**src/rtl/pc_fetch_seq_if.sv**
```systemverilog
// Bus bundle between pc_fetch_seq (master) and its environment: PC-update
// stage, instruction memory, and the status/valid outputs toward the core.
interface pc_fetch_seq_if;
  logic [63:0] pc_update;
  logic        upd_valid;
  logic        imem_req;
  logic [63:0] imem_addr;
  logic        imem_ack;
  logic [3:0]  imem_icode;
  logic        imem_err;
  logic [63:0] PC;
  logic        fetch_valid;
  logic        halted;
  logic [1:0]  stat;

  modport master (
    input  pc_update, upd_valid, imem_ack, imem_icode, imem_err,
    output imem_req, imem_addr, PC, fetch_valid, halted, stat
  );

  modport slave (
    output pc_update, upd_valid, imem_ack, imem_icode, imem_err,
    input  imem_req, imem_addr, PC, fetch_valid, halted, stat
  );
endinterface

```
**src/rtl/pc_fetch_seq.sv**
```systemverilog
// Program-counter fetch sequencer: IDLE -> REQ -> WAIT loop with a terminal HALT.
// Optional retire counter enabled by defining PC_FETCH_RETIRE_CNT_EN.
module pc_fetch_seq #(
  parameter logic [63:0] RESET_PC = 64'h0
) (
  input  logic                  clk,
  input  logic                  rst,
  pc_fetch_seq_if.master        bus
`ifdef PC_FETCH_RETIRE_CNT_EN
  ,
  output logic [31:0]           retire_cnt
`endif
);

  typedef enum logic [1:0] {
    S_IDLE = 2'd0,
    S_REQ  = 2'd1,
    S_WAIT = 2'd2,
    S_HALT = 2'd3
  } state_e;

  typedef enum logic [1:0] {
    STAT_AOK = 2'd0,
    STAT_HLT = 2'd1,
    STAT_ADR = 2'd2,
    STAT_INS = 2'd3
  } stat_e;

  localparam logic [3:0] ICODE_HALT    = 4'h0;
  localparam logic [3:0] ICODE_MAX_LEG = 4'hB;

  state_e      state_q, state_d;
  stat_e       stat_q, stat_d;
  logic [63:0] pc_q, pc_d;
  logic        fetch_valid_q, fetch_valid_d;
  logic        upd_accept;

  assign upd_accept = (state_q == S_WAIT) && bus.upd_valid;

  // NOTE: every variable gets a default before the case so no path leaves it
  // unassigned; otherwise synthesis infers a latch.
  always_comb begin
    state_d       = state_q;
    stat_d        = stat_q;
    pc_d          = pc_q;
    fetch_valid_d = 1'b0;

    unique case (state_q)
      S_IDLE: state_d = S_REQ;

      S_REQ: begin
        if (bus.imem_ack) begin
          // Address error outranks any decode of the returned icode.
          if (bus.imem_err) begin
            state_d = S_HALT;
            stat_d  = STAT_ADR;
          end else if (bus.imem_icode == ICODE_HALT) begin
            state_d = S_HALT;
            stat_d  = STAT_HLT;
          end else if (bus.imem_icode > ICODE_MAX_LEG) begin
            state_d = S_HALT;
            stat_d  = STAT_INS;
          end else begin
            state_d       = S_WAIT;
            fetch_valid_d = 1'b1;
          end
        end
      end

      S_WAIT: begin
        if (upd_accept) begin
          pc_d    = bus.pc_update;
          state_d = S_REQ;
        end
      end

      S_HALT: state_d = S_HALT;

      default: state_d = S_IDLE;
    endcase
  end

  // NOTE: state registers use non-blocking assignments so all flops sample
  // their inputs simultaneously at the edge, independent of statement order.
  always_ff @(posedge clk) begin
    if (rst) begin
      state_q       <= S_IDLE;
      stat_q        <= STAT_AOK;
      pc_q          <= RESET_PC;
      fetch_valid_q <= 1'b0;
    end else begin
      state_q       <= state_d;
      stat_q        <= stat_d;
      pc_q          <= pc_d;
      fetch_valid_q <= fetch_valid_d;
    end
  end

  // Request is a pure decode of state, so it drops the edge after an ack or rst.
  assign bus.imem_req    = (state_q == S_REQ);
  assign bus.imem_addr   = pc_q;
  assign bus.PC          = pc_q;
  assign bus.fetch_valid = fetch_valid_q;
  assign bus.halted      = (state_q == S_HALT);
  assign bus.stat        = stat_q;

`ifdef PC_FETCH_RETIRE_CNT_EN
  logic [31:0] retire_cnt_q, retire_cnt_d;

  // Only accepted updates count; HALT never accepts, so the count freezes there.
  always_comb begin
    retire_cnt_d = retire_cnt_q;
    if (upd_accept) retire_cnt_d = retire_cnt_q + 32'd1;
  end

  always_ff @(posedge clk) begin
    if (rst) retire_cnt_q <= 32'd0;
    else     retire_cnt_q <= retire_cnt_d;
  end

  assign retire_cnt = retire_cnt_q;
`endif

endmodule

```
**src/flat_wrapper.sv**
```systemverilog
// flat-port wrapper written by rule: the top's interface ports become plain ports
module pc_fetch_seq_flat 
#(
  parameter logic [63:0] RESET_PC = 64'h0
)
  (clk, rst, bus_pc_update, bus_upd_valid, bus_imem_ack, bus_imem_icode, bus_imem_err, bus_imem_req, bus_imem_addr, bus_PC, bus_fetch_valid, bus_halted, bus_stat);
  pc_fetch_seq_if bus_i ();
  input  logic clk;
  input  logic rst;
  input wire logic [$bits(bus_i.pc_update)-1:0] bus_pc_update;
  input wire logic [$bits(bus_i.upd_valid)-1:0] bus_upd_valid;
  input wire logic [$bits(bus_i.imem_ack)-1:0] bus_imem_ack;
  input wire logic [$bits(bus_i.imem_icode)-1:0] bus_imem_icode;
  input wire logic [$bits(bus_i.imem_err)-1:0] bus_imem_err;
  output wire logic [$bits(bus_i.imem_req)-1:0] bus_imem_req;
  output wire logic [$bits(bus_i.imem_addr)-1:0] bus_imem_addr;
  output wire logic [$bits(bus_i.PC)-1:0] bus_PC;
  output wire logic [$bits(bus_i.fetch_valid)-1:0] bus_fetch_valid;
  output wire logic [$bits(bus_i.halted)-1:0] bus_halted;
  output wire logic [$bits(bus_i.stat)-1:0] bus_stat;
  assign bus_i.pc_update = bus_pc_update;
  assign bus_i.upd_valid = bus_upd_valid;
  assign bus_i.imem_ack = bus_imem_ack;
  assign bus_i.imem_icode = bus_imem_icode;
  assign bus_i.imem_err = bus_imem_err;
  assign bus_imem_req = bus_i.imem_req;
  assign bus_imem_addr = bus_i.imem_addr;
  assign bus_PC = bus_i.PC;
  assign bus_fetch_valid = bus_i.fetch_valid;
  assign bus_halted = bus_i.halted;
  assign bus_stat = bus_i.stat;
  pc_fetch_seq #(.RESET_PC(RESET_PC)) u_core (.clk(clk), .rst(rst), .bus(bus_i));
endmodule
```
**config.mk**
```make
export PLATFORM = asap7
export DESIGN_NAME = pc_fetch_seq_flat
export DESIGN_NICKNAME = d
export VERILOG_FILES = /design/src/rtl/pc_fetch_seq_if.sv /design/src/rtl/pc_fetch_seq.sv /design/src/flat_wrapper.sv
export SDC_FILE = /design/constraint.sdc
export NUM_CORES = 1
export LEC_CHECK = 0
export BUFFER_PORTS_ARGS = -buffer_cell BUFx2_ASAP7_75t_R
export CAP_MARGIN = 0
export CORE_MARGIN = 1.5
export CORE_UTILIZATION = 42
export CORNER = TC
export CTS_BUF_LIST = BUFx16f_ASAP7_75t_R
export DETAILED_ROUTE_END_ITERATION = 8
export GPL_TIMING_DRIVEN = 0
export PLACE_DENSITY = 0.79
export SYNTH_ARGS = -nofsm -noshare
export SYNTH_HDL_FRONTEND = slang
export SYNTH_SLANG_ARGS = --single-unit
export TNS_END_PERCENT = 100
```
**constraint.sdc**
```tcl
# times in ps, capacitances in fF
create_clock -name clk -period 210 [get_ports clk]
set_input_delay 21 -clock clk [delete_from_list [all_inputs] [get_ports clk]]
set_output_delay 21 -clock clk [all_outputs]
set_load 3 [all_outputs]
```
==> metrics.txt, run 1 <==
Critical Setup Path Class=register to register; number of port buffers=around 210; share of the clock period used by the worst path after layout=0.9885; Syn-to-layout area delta=48.58%; maximum number of buffers from clock root to sink=2; Top Ports=206; post-synthesis area per instance=~0.12 um^2; post-detailed-route via-to-cell ratio=~6.1; first-pass GRT wire length=2006 um; first-pass detailed-route iteration total=2; Die X-Extent=13.49 um; max-cap violations=0; CTS tree=done; clock latency on the worst-skew pair=around 47 ps; number of antenna repair diodes=0; skew final=3.667 ps; leak pwr=between 70 and 80 nW; detailed-routed wire length on M4=around 120 um; cell seen most often among critical-path stages=BUFx6f_ASAP7_75t_R; Post-Route WL=about 1300 um; Core Area=~110 um^2; highest fanout seen on the critical path=10; buffers plus inverters on the worst setup path=2; post-synthesis sequential area ratio=0.4356; total chip power=roughly 1.1 mW; total number of placement rows=38; unrepaired setup endpoints after global routing=yes; ranking of synthesized cells by instance count=BUFx2_ASAP7_75t_R (82), INVx1_ASAP7_75t_R (71), DFFHQNx1_ASAP7_75t_R (69), OA211x2_ASAP7_75t_R (65), OR3x1_ASAP7_75t_R (65); residual overflow from global routing=0; routed length on M3=between 600 and 700 um; Slew @ Worst Pin=43.17 ps; count of nets left with antenna violations after detail routing=0; clock transition at the registers of the reported paths=10 ps; net count after synthesis=about 460; critical path startpoint category=register; headroom to the max-slew limit=0.8651; Yosys reg bits=around 70; critical path's slowest cell=DFFHQNx2_ASAP7_75t_R; list of cells traversed by the critical path=NAND2x2, BUFx6f, BUFx6f, OR3x1, OA211x2; ys async rst share=0; clock buffers created by TritonCTS=9; largest net degree at the start of global routing=11; Post-layout nets=about 680; WP data arrival=~250 ps; dominant cell type by area after synthesis=DFFHQNx1_ASAP7_75t_R; IR Drop Worst-Case VDD=just over 0.008 V; wl on M2=between 400 and 500 um; final hold violations=0; GRT Total Usage=0.08670; Fmax achieved=4.817 GHz; Distinct cells, synth=19; CP peak stage delay=between 60 and 70 ps; placer's final routability congestion estimate=approximately 0.53; CTS Root Cell=BUFx16f_ASAP7_75t_R; post-synth top area share=0.4356; number of remaining DRC errors=0; outcome=finished clean; Req. time, crit path=approximately 250 ps; min-delay worst type=primary input to register; final setup violation count=0; vias in the first global route=approximately 4000; CP Capture Type=register; starting utilization of the core area=0.4320; post-detailed-route wirelength per cell=1.936 um; share of post-route cells with drive strength above 1=0.6407; DR vias=4242; area of the die=between 150 and 200 um^2; netlist area before placement=46.19 um^2; power density normalized to cell area=~16000 nW/um^2; synthesized instance count=around 380; First DRT Iteration DRCs=67; DIE HEIGHT=13.49 um; most common cell in the netlist=BUFx2_ASAP7_75t_R; clock sinks=between 60 and 70; worst hold slack=3.569 ps; total of warnings raised by yosys=1; total number of H-tree levels=3; top post-synthesis cells by area=DFFHQNx1_ASAP7_75t_R (44%), OA211x2_ASAP7_75t_R (16%), BUFx2_ASAP7_75t_R (13%); cell family with most CP delay=flip-flops; most frequently used flop master after synthesis=DFFHQNx1_ASAP7_75t_R; fin. max-slew vios=0; placed wire-length estimate=around 1100 um; number of fill cells in the layout=between 500 and 600; time the final worst path needs with I/O delays and setup=between 200 and 250 ps
-- where the power goes --
part           total, mW  switching (mW)  internal [mW]
logic              0.182          0.0910         0.0913
registers          0.421         0.00480          0.416
clock network      0.465           0.166          0.299
total               1.07           0.261          0.806
-- cell families (layout without fill, tap and decap cells) --
| family | after synthesis | in the layout | synth area share |
|---|---|---|---|
| compound gates | 68 | 68 | 0.1771 |
| buf+inv | 164 | 396 | 0.2257 |
| simple gates | 81 | 82 | 0.1616 |
| flops | 69 | 69 | 0.4356 |
-- cells in the final DEF, fill, tap and decap left out, drive strengths merged --
master | synthesis | routed
AND2 | 2 | 2
AND4 | 2 | 2
AO22 | 1 | 1
AO31 | 2 | 2
BUF | 92 | 317
DFFHQN | 69 | 69
INV | 72 | 79
NAND2 | 3 | 3
NAND3 | 2 | 2
NOR2 | 2 | 3
NOR3 | 1 | 1
OA211 | 65 | 65
OR3 | 65 | 65
OR4 | 3 | 3
OR5 | 1 | 1
-- sequential cells by signal, summed over array words and instances, names as in the netlist --
name	count
u_core.state_q	2
u_core.bus.stat	2
u_core.bus.fetch_valid	1
u_core.bus.PC	64
-- through the flow --
stage / setup WS, ps / util / cells / TNS, ps / area, um^2
finish: 2.414 / 0.6418 / 691 / 0 / 68.63
global route: -3.193 / 0.6418 / 691 / -73.40 / 68.63
CTS: -2.135 / 0.6279 / 682 / -33.08 / 67.14
detailed placement: -19.83 / 0.5924 / 663 / -953.9 / 63.35
global placement: -19.85 / 0.5924 / 663 / -939.9 / 63.35
floorplan: 5.533 / - / 382 / 0 / 46.19
-- worst min-delay path: cells and delay by family --
kind,cells,cell delay [ps]
buffers and inverters,2,31
AND/OR/NAND/NOR,1,10
-- cell type report --
type / count / area, um^2 / share of cell area
plain buffers: 92 / 8.034 / 0.1171
clock buffers: 9 / 2.887 / 0.04206
clock inverters: 7 / 0.3499 / 0.005099
inverters: 72 / 3.178 / 0.04631
multi-input cells: 150 / 15.85 / 0.2309
flip-flops and latches: 69 / 20.14 / 0.2934
well taps: 76 / 2.216 / 0.03229
repair buffers: 216 / 15.98 / 0.2328
-- worst paths after layout --
check	start	end	slack [ps]	cells past startpoint
setup / recovery	u_core.state_q[0]$_SDFFE_PP0P_	u_core.bus.PC[57]$_SDFFE_PP0P_	2	5
hold / removal	rst	u_core.bus.fetch_valid$_SDFF_PP0_	4	3
setup reg to reg	u_core.state_q[0]$_SDFFE_PP0P_	u_core.bus.PC[57]$_SDFFE_PP0P_	2	5
hold reg to reg	u_core.bus.stat[0]$_SDFFE_PP0P_	u_core.bus.stat[0]$_SDFFE_PP0P_	70	2
-- what timing repair did --
action	CTS	global route
setup endpoints to repair	63	58
setup buffers	2	6
resized for setup	9	20
gates cloned	0	3
endpoints found under the hold margin	1	0
hold buffers	1	0
pin swaps	0	1
-- routing by layer --
metal  track usage  vias up  part of all wire
M5         0.05795        0             0.097
M1               -     1659                 -
M2          0.1672     2133              0.36
M4         0.03389      147             0.086
M3          0.1682      303              0.46
M7               0        -                 0
M6               0        0                 0
No activity file was read; power rests on OpenSTA's default activity.
==> inputs of run 2 (changes only) <==
Settings changed: CORE_UTILIZATION 42 to 40, PLACE_DENSITY 0.79 to 0.76.
==> run 2 against run 1 <==
Utilization fell by 3.9 points. Die area up 3.9%. Wire length shrank 3.4%. Global-route usage is 0.71 points lower. Clock skew is 0.88 ps lower. Sequential share of layout area up 0.35 points. Non-clock buffer count shrank 6. Largest cell class unchanged.
==> metrics.txt, run 2 (synthesized netlist as in run 1, its figures left out) <==
clock network fraction of design power=0.465; max-cap violations=0; routed length on M3=around 550 um; Critical Setup Path Class=register to output pin; share of post-route cells with drive strength above 1=0.6447; Reg power frac=0.379; Slew @ Worst Pin=about 42 ps; buffers plus inverters on the worst setup path=2; worst reg-to-reg setup slack=approximately 5.2 ps; Req. time, crit path=about 190 ps; final instance area=approximately 68 um^2; time the final worst path needs with I/O delays and setup=around 210 ps; most common library cell in the layout ignoring fill and taps=BUFx2_ASAP7_75t_R; Cell Int Power=about 840 uW; largest net degree at the start of global routing=13; r2r endpoint=u_core.bus.PC[15]$_SDFFE_PP0P_; Fmax achieved=a little under 5 GHz; DIE HEIGHT=roughly 14 um; top library cells by usage in the layout, fill and taps aside=BUFx2_ASAP7_75t_R (283), INVx1_ASAP7_75t_R (70), DFFHQNx1_ASAP7_75t_R (68), OR3x1_ASAP7_75t_R (65), OA211x2_ASAP7_75t_R (65); CP peak stage delay=about 70 ps; Logic pwr share=0.156; worst hold start=rst; total number of H-tree levels=3; placed wire-length estimate=approximately 1100 um; Post-layout nets=roughly 680; clock latency on the worst-skew pair=~46 ps; total chip power=between 1 and 1.5 mW; power density normalized to cell area=around 16000 nW/um^2; GRT Total Usage=0.07961; multi-input gate area in the final layout=roughly 16 um^2; first-pass GRT wire length=around 2000 um; highest fanout seen on the critical path=5; detailed-routed wire length on M4=about 120 um; DR vias=between 4000 and 5000; count of nets left with antenna violations after detail routing=0; clock buffers created by TritonCTS=9; clock transition at the registers of the reported paths=about 11 ps; Top Ports=roughly 200; worst hold slack=roughly 3.4 ps; vias in the first global route=around 4000; number of flip-flops under the largest register name=64; start of the worst register-to-register path=u_core.state_q[0]$_SDFFE_PP0P_; final setup violation count=0; leak pwr=75.24 nW; count of cells along the worst hold path=3; IR Drop Worst-Case VDD=about 0.0079 V; clock sinks=69; CTS tree=done; Post-Route WL=~1300 um; min-delay worst type=primary input to register; number of remaining DRC errors=0; area of the die=188.9 um^2; Placement Cell Area=between 60 and 70 um^2; total number of placement rows=39; CP Capture Type=output pin; CTS Root Cell=BUFx16f_ASAP7_75t_R; logic depth of the worst register-to-register path=5; final core utilization=0.6023; Syn-to-layout area delta=46.81%; headroom to the max-slew limit=0.8687; final hold violations=0; skew final=2.786 ps; post-detailed-route via-to-cell ratio=a little over 6; Switching Share=0.2463; list of cells traversed by the critical path=INVx2, AND2x2, BUFx2; critical path's slowest cell=DFFHQNx2_ASAP7_75t_R; outcome=finished clean; First DRT Iteration DRCs=a little under 90; unrepaired setup endpoints after global routing=yes; first-pass detailed-route iteration total=4; Hold Path End=u_core.bus.fetch_valid$_SDFF_PP0_; critical path startpoint category=register; Die X-Extent=around 14 um; setup_tns=0 ps; placer's final routability congestion estimate=between 0.5 and 0.6; wl on M2=between 400 and 500 um; number of fill cells in the layout=624; share of the clock period used by the worst path after layout=0.9858; post-detailed-route wirelength per cell=1.883 um; maximum number of buffers from clock root to sink=2; number of antenna repair diodes=0; storage element area=20.14 um^2; number of port buffers=slightly above 200; fin. max-slew vios=0; net switching power of the design=approximately 270 uW; Core Area=roughly 110 um^2; cell family with most CP delay=flip-flops; residual overflow from global routing=0; starting utilization of the core area=0.4103; WP data arrival=around 190 ps
run 2: final cells by class:
| class | count | share of cell area |
|---|---|---|
| clock inverters | 6 | 0.006450 |
| clock buffers | 10 | 0.04730 |
| inverters | 72 | 0.04687 |
| flip-flops and latches | 69 | 0.2969 |
| multi-input cells | 149 | 0.2316 |
| well taps | 78 | 0.03354 |
| repair buffers | 210 | 0.2264 |
| plain buffers | 92 | 0.1109 |
run 2: worst max-delay path by stage:
stage / from / end / slack, ps / depth (start not counted)
3_3_place_gp: u_core.state_q[0]$_SDFFE_PP0P_ / u_core.bus.PC[18]$_SDFFE_PP0P_ / -21 / 4
2_1_floorplan: u_core.state_q[0]$_SDFFE_PP0P_ / u_core.bus.PC[0]$_SDFFE_PP0P_ / 6 / 4
3_5_place_dp: u_core.state_q[0]$_SDFFE_PP0P_ / u_core.bus.PC[16]$_SDFFE_PP0P_ / -20 / 4
6_report: u_core.state_q[0]$_SDFFE_PP0P_ / bus_imem_req / 3 / 3
4_1_cts: u_core.state_q[1]$_SDFFE_PP0P_ / bus_imem_req / 0.009 / 4
5_1_grt: u_core.state_q[0]$_SDFFE_PP0P_ / bus_imem_req / -2 / 3
run 2: what timing repair did:
action                                 4_1_cts  5_1_grt
gates resized for setup                      6        6
hold buffers                                 1        0
setup endpoints to repair                   62       30
setup buffers                                3        0
gates cloned                                 0        1
endpoints found under the hold margin        1        0
run 2: metrics by stage:
stage / worst slack [ps] / cells
4_1_cts: 0.008965 / 685
3_3_place_gp: -21.18 / 665
3_5_place_dp: -20.32 / 665
5_1_grt: -1.517 / 686
6_report: 2.986 / 686
2_1_floorplan: 5.533 / 382
run 2: power by group through the flow:
stage	registers, mW	logic (mW)	clock network [mW]
finish	0.420	0.173	0.516
global route	0.420	0.181	0.533
CTS	0.420	0.173	0.520
detailed placement	0.429	0.169	0
global placement	0.429	0.168	0
floorplan	0.429	0.105	0
run 2: routing by layer:
layer	vias up	share of wire	track usage
M3	333	0.42	0.1451
M2	2031	0.37	0.1614
M5	0	0.11	0.05715
M1	1644	-	-
M4	141	0.091	0.03030
M6	0	0	0
M7	-	0	0
run 2: worst min-delay path: cells and delay by family:
kind	cells	cell delay (ps)
simple gates	1	10
buf+inv	2	31
==> inputs of run 3 (changes only) <==
Clock period 210 ps to 180 ps, I/O delays scaled along.
==> run 3 against run 2 <==
The run now ends with setup timing unresolved. Sequential share of layout area is 1.2 points lower. Wire length is 3.1% higher. Hold slack better by 2.5 ps. Clock power is 4.5% higher. Flip-flop and latch count stayed put. Setup slack worse by 31 ps. Critical path type is now register to register. Critical endpoint is now u_core.bus.PC[21]$_SDFFE_PP0P_. Largest cell class unchanged. Largest power group unchanged. Highest routed layer unchanged.
==> metrics.txt, run 3 (synthesized netlist as in run 1, its figures left out) <==
number of fill cells in the layout=about 600; share of post-route cells with drive strength above 1=0.6511; routed length on M3=roughly 570 um; Switching Share=0.2430; number of remaining DRC errors=0; area of the die=roughly 190 um^2; net switching power of the design=305.7 uW; Core Area=~110 um^2; count of nets left with antenna violations after detail routing=0; startpoint of the most critical setup path=u_core.state_q[0]$_SDFFE_PP0P_; Req. time, crit path=about 220 ps; First DRT Iteration DRCs=80; Slew @ Worst Pin=a little under 40 ps; WP data arrival=around 250 ps; Die X-Extent=roughly 14 um; time the final worst path needs with I/O delays and setup=slightly above 200 ps; Placement Cell Area=about 64 um^2; first-pass GRT wire length=about 2000 um; worst hold start=rst; start of the worst register-to-register path=u_core.state_q[0]$_SDFFE_PP0P_; maximum number of buffers from clock root to sink=2; share of the clock period used by the worst path after layout=1.154; number of antenna repair diodes=0; first-pass detailed-route iteration total=4; number of flip-flops under the largest register name=64; CTS Root Cell=BUFx16f_ASAP7_75t_R; outcome=complete, but fails checks; detailed-routed wire length on M4=~120 um; CTS tree=done; max-cap violations=0; unrepaired setup endpoints after global routing=yes; Logic pwr share=0.182; DR vias=around 4200; min-delay worst type=primary input to register; placer's final routability congestion estimate=0.5369; Reg power frac=0.390; clock sinks=69; highest fanout seen on the critical path=10; clock buffers created by TritonCTS=9; Cell Int Power=~950 uW; headroom to the max-slew limit=0.8770; vias in the first global route=between 3000 and 4000; largest net degree at the start of global routing=11; IR Drop Worst-Case VDD=roughly 0.01 V; final setup slack of the worst path=-27.78 ps; starting utilization of the core area=0.4103; top library cells by usage in the layout, fill and taps aside=BUFx2_ASAP7_75t_R (278), INVx1_ASAP7_75t_R (72), DFFHQNx1_ASAP7_75t_R (68), OR3x1_ASAP7_75t_R (65), OA211x2_ASAP7_75t_R (65); leak pwr=between 80 and 90 nW; placed wire-length estimate=roughly 1000 um; post-detailed-route via-to-cell ratio=6.053; Post-Route WL=1332 um; clock network fraction of design power=0.429; total number of placement rows=39; final instance area=70.71 um^2; Post-layout nets=~690; Top Ports=just over 200; number of port buffers=approximately 200; wl on M2=between 500 and 600 um; Top Layer Used=M5; CP Capture Type=register; most common library cell in the layout ignoring fill and taps=BUFx2_ASAP7_75t_R; Syn-to-layout area delta=53.09%; clock latency on the worst-skew pair=approximately 46 ps; total number of H-tree levels=3; fin. max-slew vios=0; storage element area=20.14 um^2; final setup violation count=71; residual overflow from global routing=0; logic depth of the worst register-to-register path=5; skew final=roughly 3 ps; number of cells in the finished layout apart from fillers=700; power density normalized to cell area=17790 nW/um^2; multi-input gate area in the final layout=roughly 16 um^2; GRT Total Usage=0.08060; Fmax achieved=4.813 GHz; count of cells along the worst hold path=3; DIE HEIGHT=13.75 um; final hold violations=0; failing checks=setup timing; critical path startpoint category=register; Critical Setup Path Class=register to register; post-detailed-route wirelength per cell=roughly 1.9 um; clock transition at the registers of the reported paths=10 ps; number of placed cells counting well taps=about 670
==> run 3: cell count changes in the layout (fill, tap and decap cells not counted), moves of 2 or more <==
cell                 previous run  this run
BUFx6f_ASAP7_75t_R              7        18
BUFx12f_ASAP7_75t_R             1         7
BUFx2_ASAP7_75t_R             283       278
INVx3_ASAP7_75t_R               3         0
BUFx4f_ASAP7_75t_R              0         2
INVx1_ASAP7_75t_R              70        72
==> run 3: cell type report <==
type / instances / share of cell area
Clock buffer: 9 / 0.04082
Inverter: 72 / 0.04639
Tap cell: 78 / 0.03216
Timing Repair Buffer: 225 / 0.2503
Clock inverter: 6 / 0.004330
Buffer: 92 / 0.1175
Multi-Input combinational cell: 149 / 0.2237
Sequential cell: 69 / 0.2847
==> run 3: critical path, stage by stage, from the launching register on <==
cell and delay (ps):
DFFHQNx2_ASAP7_75t_R 63, NAND2x2_ASAP7_75t_R 20, BUFx6f_ASAP7_75t_R 28, BUFx6f_ASAP7_75t_R 23, OR3x1_ASAP7_75t_R 29, OA211x2_ASAP7_75t_R 35
==> run 3: power by group through the flow <==
stage / Sequential [mW] / Clock [mW] / Combinational (mW)
6_report: 0.490 / 0.539 / 0.228
5_1_grt: 0.491 / 0.560 / 0.239
4_1_cts: 0.491 / 0.543 / 0.210
3_5_place_dp: 0.501 / 0 / 0.200
3_3_place_gp: 0.501 / 0 / 0.199
2_1_floorplan: 0.500 / 0 / 0.126
==> run 3: path summary, 6_finish.rpt <==
kind         slack, ps                           endpoint
max reg2reg        -28     u_core.bus.PC[21]$_SDFFE_PP0P_
min reg2reg         71    u_core.bus.stat[1]$_SDFFE_PP0P_
max                -28     u_core.bus.PC[21]$_SDFFE_PP0P_
min                  6  u_core.bus.fetch_valid$_SDFF_PP0_
==> run 3: routing by layer <==
layer / track usage / vias up
M1: - / 1673
M2: 0.1674 / 2111
M3: 0.1455 / 322
M4: 0.03463 / 131
M5: 0.05144 / 0
M6: 0 / 0
M7: 0 / -
==> run 3: through the flow <==
| step | utilization | setup slack (ps) | hold WS [ps] | TNS [ps] | power [mW] |
|---|---|---|---|---|---|
| final | 0.6281 | -27.78 | 5.968 | -1595 | 1.258 |
| after global routing | 0.6281 | -32.51 | 4.544 | -1947 | 1.289 |
| after CTS | 0.6045 | -25.76 | 4.888 | -1475 | 1.243 |
| after detailed placement | 0.5660 | -52.77 | 34.25 | -3076 | 0.7013 |
| after global placement | 0.5660 | -50.19 | 34.87 | -2942 | 0.6995 |
| after floorplan | - | -24.47 | 14.87 | -1384 | 0.6260 |
==> run 3: timing repair <==
item | 4_1_cts | 5_1_grt
setup buffers | 8 | 7
cloned | 0 | 4
hold buffers | 1 | 0
endpoints found under the hold margin | 1 | 0
pin swaps | 3 | 5
endpoints found under the setup margin | 71 | 72
gates resized for setup | 10 | 42
